## config.mk

```make
export PLATFORM = asap7
export DESIGN_NAME = mux_display_driver
export DESIGN_NICKNAME = d
export VERILOG_FILES = /design/src/rtl/mux_display_pkg.sv /design/src/rtl/hex_to_7seg.sv /design/src/rtl/mux_display_driver.sv
export SDC_FILE = /design/constraint.sdc
export NUM_CORES = 1
export LEC_CHECK = 0
export BUFFER_PORTS_ARGS = -buffer_cell BUFx2_ASAP7_75t_R
export CORE_MARGIN = 2.5
export CORE_UTILIZATION = 45
export CORNER = BC
export DETAILED_ROUTE_END_ITERATION = 10
export PLACE_DENSITY = 0.74
export SETUP_SLACK_MARGIN = 30.0
export SLEW_MARGIN = 25
export SYNTH_ARGS = -nofsm -noshare
export SYNTH_HDL_FRONTEND = slang
export SYNTH_SLANG_ARGS = --single-unit
```

## constraint.sdc

```tcl
# times in ps, capacitances in fF
create_clock -name clk -period 232 [get_ports clk]
set_input_delay 11.6 -clock clk [delete_from_list [all_inputs] [get_ports clk]]
set_output_delay 11.6 -clock clk [all_outputs]
set_load 2 [all_outputs]
```

## src/rtl/mux_display_pkg.sv

```systemverilog
// Shared constants for the multiplexed seven-segment display path.
// Segment bit order is {dp,g,f,e,d,c,b,a}, active-high.
package mux_display_pkg;

    localparam int SEG_DP = 7;
    localparam logic [7:0] SEG_OFF = 8'h00;

    localparam logic [6:0] SEG_FONT [16] = '{
        7'h3F, 7'h06, 7'h5B, 7'h4F,
        7'h66, 7'h6D, 7'h7D, 7'h07,
        7'h7F, 7'h6F, 7'h77, 7'h7C,
        7'h39, 7'h5E, 7'h79, 7'h71
    };

endpackage

```

## src/rtl/hex_to_7seg.sv

```systemverilog
// Hex nibble to seven-segment decoder (segments g..a, active-high).
import mux_display_pkg::*;

module hex_to_7seg (
    input  logic [3:0] hex,
    output logic [6:0] seg
);

    assign seg = SEG_FONT[hex];

endmodule

```

## src/rtl/mux_display_driver.sv

```systemverilog
// Time-multiplexed N-digit seven-segment driver with per-frame snapshot, blanking and PWM dimming.
// Optional build macro LEADING_ZERO_BLANK_EN suppresses leading zero digits.
import mux_display_pkg::*;

module mux_display_driver #(
    parameter int N_DIGITS       = 4,
    parameter int PRESCALER_BITS = 16,
    parameter int BRIGHT_BITS    = 3
) (
    input  logic                    clk,
    input  logic                    rst,
    input  logic [4*N_DIGITS-1:0]   hex_in,
    input  logic [N_DIGITS-1:0]     dp_in,
    input  logic [N_DIGITS-1:0]     blank_in,
    input  logic [BRIGHT_BITS-1:0]  brightness,
    output logic [N_DIGITS-1:0]     en_disp,
    output logic [7:0]              digit_out,
    output logic                    frame_start
);

    localparam int IDX_W = $clog2(N_DIGITS);
    localparam logic [IDX_W-1:0] IDX_LAST = IDX_W'(N_DIGITS - 1);

    logic [PRESCALER_BITS-1:0] pre;
    logic [IDX_W-1:0]          idx;

    logic [4*N_DIGITS-1:0]     snap_hex;
    logic [N_DIGITS-1:0]       snap_dp;
    logic [N_DIGITS-1:0]       snap_blank;
    logic [BRIGHT_BITS-1:0]    snap_bright;

    logic                      valid_d;
    logic [IDX_W-1:0]          idx_d;
    logic [BRIGHT_BITS-1:0]    field_d;

    logic [N_DIGITS-1:0]       blank_eff;
    logic [3:0]                sel_hex;
    logic [6:0]                sel_seg;
    logic                      slot_on;
    logic [7:0]                digit_next;

    assign frame_start = ~rst & (pre == '0) & (idx == '0);

    always_ff @(posedge clk) begin
        if (rst) begin
            pre <= '0;
            idx <= '0;
        end else begin
            pre <= pre + 1'b1;
            if (pre == '1)
                idx <= (idx == IDX_LAST) ? '0 : idx + 1'b1;
        end
    end

    always_ff @(posedge clk) begin
        if (rst) begin
            snap_hex    <= '0;
            snap_dp     <= '0;
            snap_blank  <= '0;
            snap_bright <= '0;
        end else if (frame_start) begin
            snap_hex    <= hex_in;
            snap_dp     <= dp_in;
            snap_blank  <= blank_in;
            snap_bright <= brightness;
        end
    end

    // valid_d keeps the cycle right after reset dark, since the delay stage holds no real scan state yet
    always_ff @(posedge clk) begin
        if (rst) begin
            valid_d <= 1'b0;
            idx_d   <= '0;
            field_d <= '0;
        end else begin
            valid_d <= 1'b1;
            idx_d   <= idx;
            field_d <= pre[PRESCALER_BITS-1 -: BRIGHT_BITS];
        end
    end

`ifdef LEADING_ZERO_BLANK_EN
    logic leading;

    always_comb begin
        blank_eff = snap_blank;
        leading   = 1'b1;
        for (int i = N_DIGITS - 1; i > 0; i--) begin
            leading      = leading & (snap_hex[4*i +: 4] == 4'h0) & ~snap_dp[i];
            blank_eff[i] = blank_eff[i] | leading;
        end
    end
`else
    assign blank_eff = snap_blank;
`endif

    assign sel_hex = snap_hex[idx_d*4 +: 4];

    hex_to_7seg u_hex_to_7seg (
        .hex (sel_hex),
        .seg (sel_seg)
    );

    always_comb begin
        slot_on            = valid_d & (field_d <= snap_bright) & ~blank_eff[idx_d];
        digit_next         = {1'b0, sel_seg};
        digit_next[SEG_DP] = snap_dp[idx_d];
    end

    always_ff @(posedge clk) begin
        if (rst) begin
            en_disp   <= '0;
            digit_out <= SEG_OFF;
        end else if (slot_on) begin
            en_disp   <= N_DIGITS'(1) << idx_d;
            digit_out <= digit_next;
        end else begin
            en_disp   <= '0;
            digit_out <= SEG_OFF;
        end
    end

endmodule

```

==> impl_metrics.toml <==
[job]
drv_cap = 0

[detailed_routing]
via_per_inst = 6.39
drt-m2-wl_um = 319
vias = 3155
first_pass_iters = 2
drc = 0
drt-wirelength-per-cell_um = 1.70
wl_m3_um = 422
ant_nets = 0
drt_iter0_markers = 118
wl_m4_um = 52
wirelength_um = 839

[synthesis]
synth_area_leader_cell = "DFFHQNx1"
async_reset_ff_share_pct = 0
synth.top_cell.area_share_pct = 43.6
syn_area_per_cell_um2 = 0.142
synth_nets = 326
syn-cell-area_um2 = 42.2
synth_ff_type = "DFFHQNx1"
yosys_warnings = 1
synth.area.top_cells = "DFFHQNx1 (44%), OA211x2 (11%), NAND2x1 (7.3%)"
synth_cell_types = 36
synth.yosys.seq_area_share_pct = 43.6
syn_inst = 297
ys_ff_latch = 63

[die]
rows = 35
die_h_um = 14.7
dieArea_um2 = 215
die_w_um = 14.7
ioPinCount = 42
core-area_um2 = 90.8
initial_utilization_pct = 46.4

[status]
status = "completed"

[power_and_ir_drop]
vdd_drop_max_uv = 5880
p_leak_nw = 36.3
p_per_area_nw_per_um2 = 18800

[cells_and_area]
mostFrequentLayoutCell = "BUFx2"
drive_gt1_share_pct = 57.8
final_nets = 448
antenna_cells = 0
layout_common_cells = "BUFx2 (106), DFFHQNx1 (60), OA211x2 (40), NAND2x1 (34), BUFx3 (29)"
nFillCells = 415
instances_no_fill = 494
syn_to_final_growth_pct = 30.7

[setup_path]
worstSetupPathType = "reg2reg"
cpMaxStageDelayCell = "DFFHQNx1"
setup.worst_path.end_class = "flip-flop"
path_cells = "OR5x2 > OR3x2 > OR4x2 > XOR2x2 > AND2x2"
path_buf_inv = 0
required_ps = 270
reg2reg_setup_slack_ps = 28
crit_fanout = 7
path_delay_family = "simple AND/OR/NAND/NOR gates"
arrival_ps = 242
cp_slowest_stage_delay_ps = 50
critPathLaunchType = "flip-flop"

[global_route]
grt_max_degree = 47
gr-total-overflow = 0
grt_usage_pct = 4.69
first_global_vias = 2953
grt_pass1_wl_mm = 1.33

[timing]
layout_min_cycle_time_ps = 204
fin_setup_tns_ps = 0
fmax_ghz = 4.90
setup_viol = 0
slew_headroom_pct = 77.4
worst_clock_skew_ps = 3.76
hold_viol = 0
worstMarginPinSlew_ps = 72.4
slew_viol_final = 0
fin_crit_sh_pct = 87.9
rsz0062_at_grt = "true"

[clocking]
clock-sinks = 63
clk_pin_slew_ps = 25
cts_made_buffers = 9
root_buffer = "BUFx2"
cts_max_level = 3
cts_tree = "done"
worstSkewPairLatency_ps = 46
cts_buffer_depth = 2

[placement]
place_hpwl_um = 584
dp_cells = 403
portBuffers = 41
gp_congestion = 0.534

[hold_path]
hp-class = "in2reg"
timing repair:
item                                   4_1_cts  5_1_grt
pin swaps                                    6        6
setup buffers                               13        7
endpoints found under the hold margin       32        0
setup endpoints to repair                   21       23
hold buffers                                55        0
gates resized for setup                      2        3
power by group:
part	internal (mW)	total, mW	switching [mW]
combinational	0.107	0.187	0.0795
sequential	0.441	0.456	0.0151
clock	0.234	0.396	0.162
cell type report:
class / instances / area [um^2] / share of cell area [%]
Sequential cell: 63 / 18.4 / 33.4
Timing Repair Buffer: 127 / 9.80 / 17.8
Multi-Input combinational cell: 191 / 21.4 / 38.9
Tap cell: 70 / 2.04 / 3.70
Clock inverter: 2 / 0.146 / 0.264
Inverter: 27 / 1.22 / 2.22
Clock buffer: 14 / 2.07 / 3.76
worst paths after layout:
path                   end  startpoint  cells past startpoint
setup / recovery    idx[1]      pre[1]                      5
hold reg to reg   idx_d[1]      idx[1]                      1
setup reg to reg    idx[1]      pre[1]                      5
hold / removal    idx_d[0]         rst                      4
state kept, by name, summed over array words and instances (netlist names):
name / count
idx: 2
snap_hex: 16
snap_dp: 4
idx_d: 2
snap_bright: 3
digit_out: 8
en_disp: 4
valid_d: 1
pre: 16
field_d: 3
blank_eff: 4
Yosys cell counts (all sizes together), types with 2 or more instances:
library cell and instances:
AND2 13, OA221 2, INV 27, AND3 15
OR5 2, AOI211 5, OA211 40, XOR2 5
DFFHQN 63, BUF 16, AO211 6, OAI21 5
OA21 8, AND4 3, XNOR2 2, OR3 10
OR2 7, AO21 10, NAND2 35, AND5 2
OR4 6, NOR2 9
layer usage:
metal | vias to the layer above | share of wire (%) | track usage, %
M5 | 0 | 5.2 | 2.28
M4 | 34 | 6.2 | 1.26
M6 | 0 | 0 | 0
M3 | 140 | 50 | 9.49
M2 | 1689 | 38 | 9.75
M1 | 1292 | - | -
M7 | - | 0 | 0
metrics by stage:
stage	power, mW	instance area (um^2)	utilization, %	hold slack (ps)	worst slack [ps]
final	1.04	55.1	60.7	2.56	28.0
after global routing	1.06	55.1	60.7	0.790	23.0
after detailed placement	0.631	47.0	51.7	28.7	22.7
after CTS	1.03	54.5	60.0	1.00	26.9
after floorplan	0.603	42.3	-	22.7	17.9
after global placement	0.630	47.0	51.7	28.8	23.1
cell families (layout without fill, tap and decap cells):
group                      after synthesis  in the layout  share of synthesized area [%]
AOI/OAI and AO/OA                       81             81                           24.6
xor gates and xnor gates                 7              7                           2.66
adders and majority gates                1              1                          0.311
buffers and inverters                   43            170                           5.74
DFF                                     63             63                           43.6
and+or+nand+nor                        102            102                           23.1
worst reg2reg max path, stage by stage, from the launching register on:
cell,delay (ps)
DFFHQNx1,50
OR5x2,41
OR3x2,32
OR4x2,36
XOR2x2,24
AND2x2,14
No activity file was read; power rests on OpenSTA's default activity.
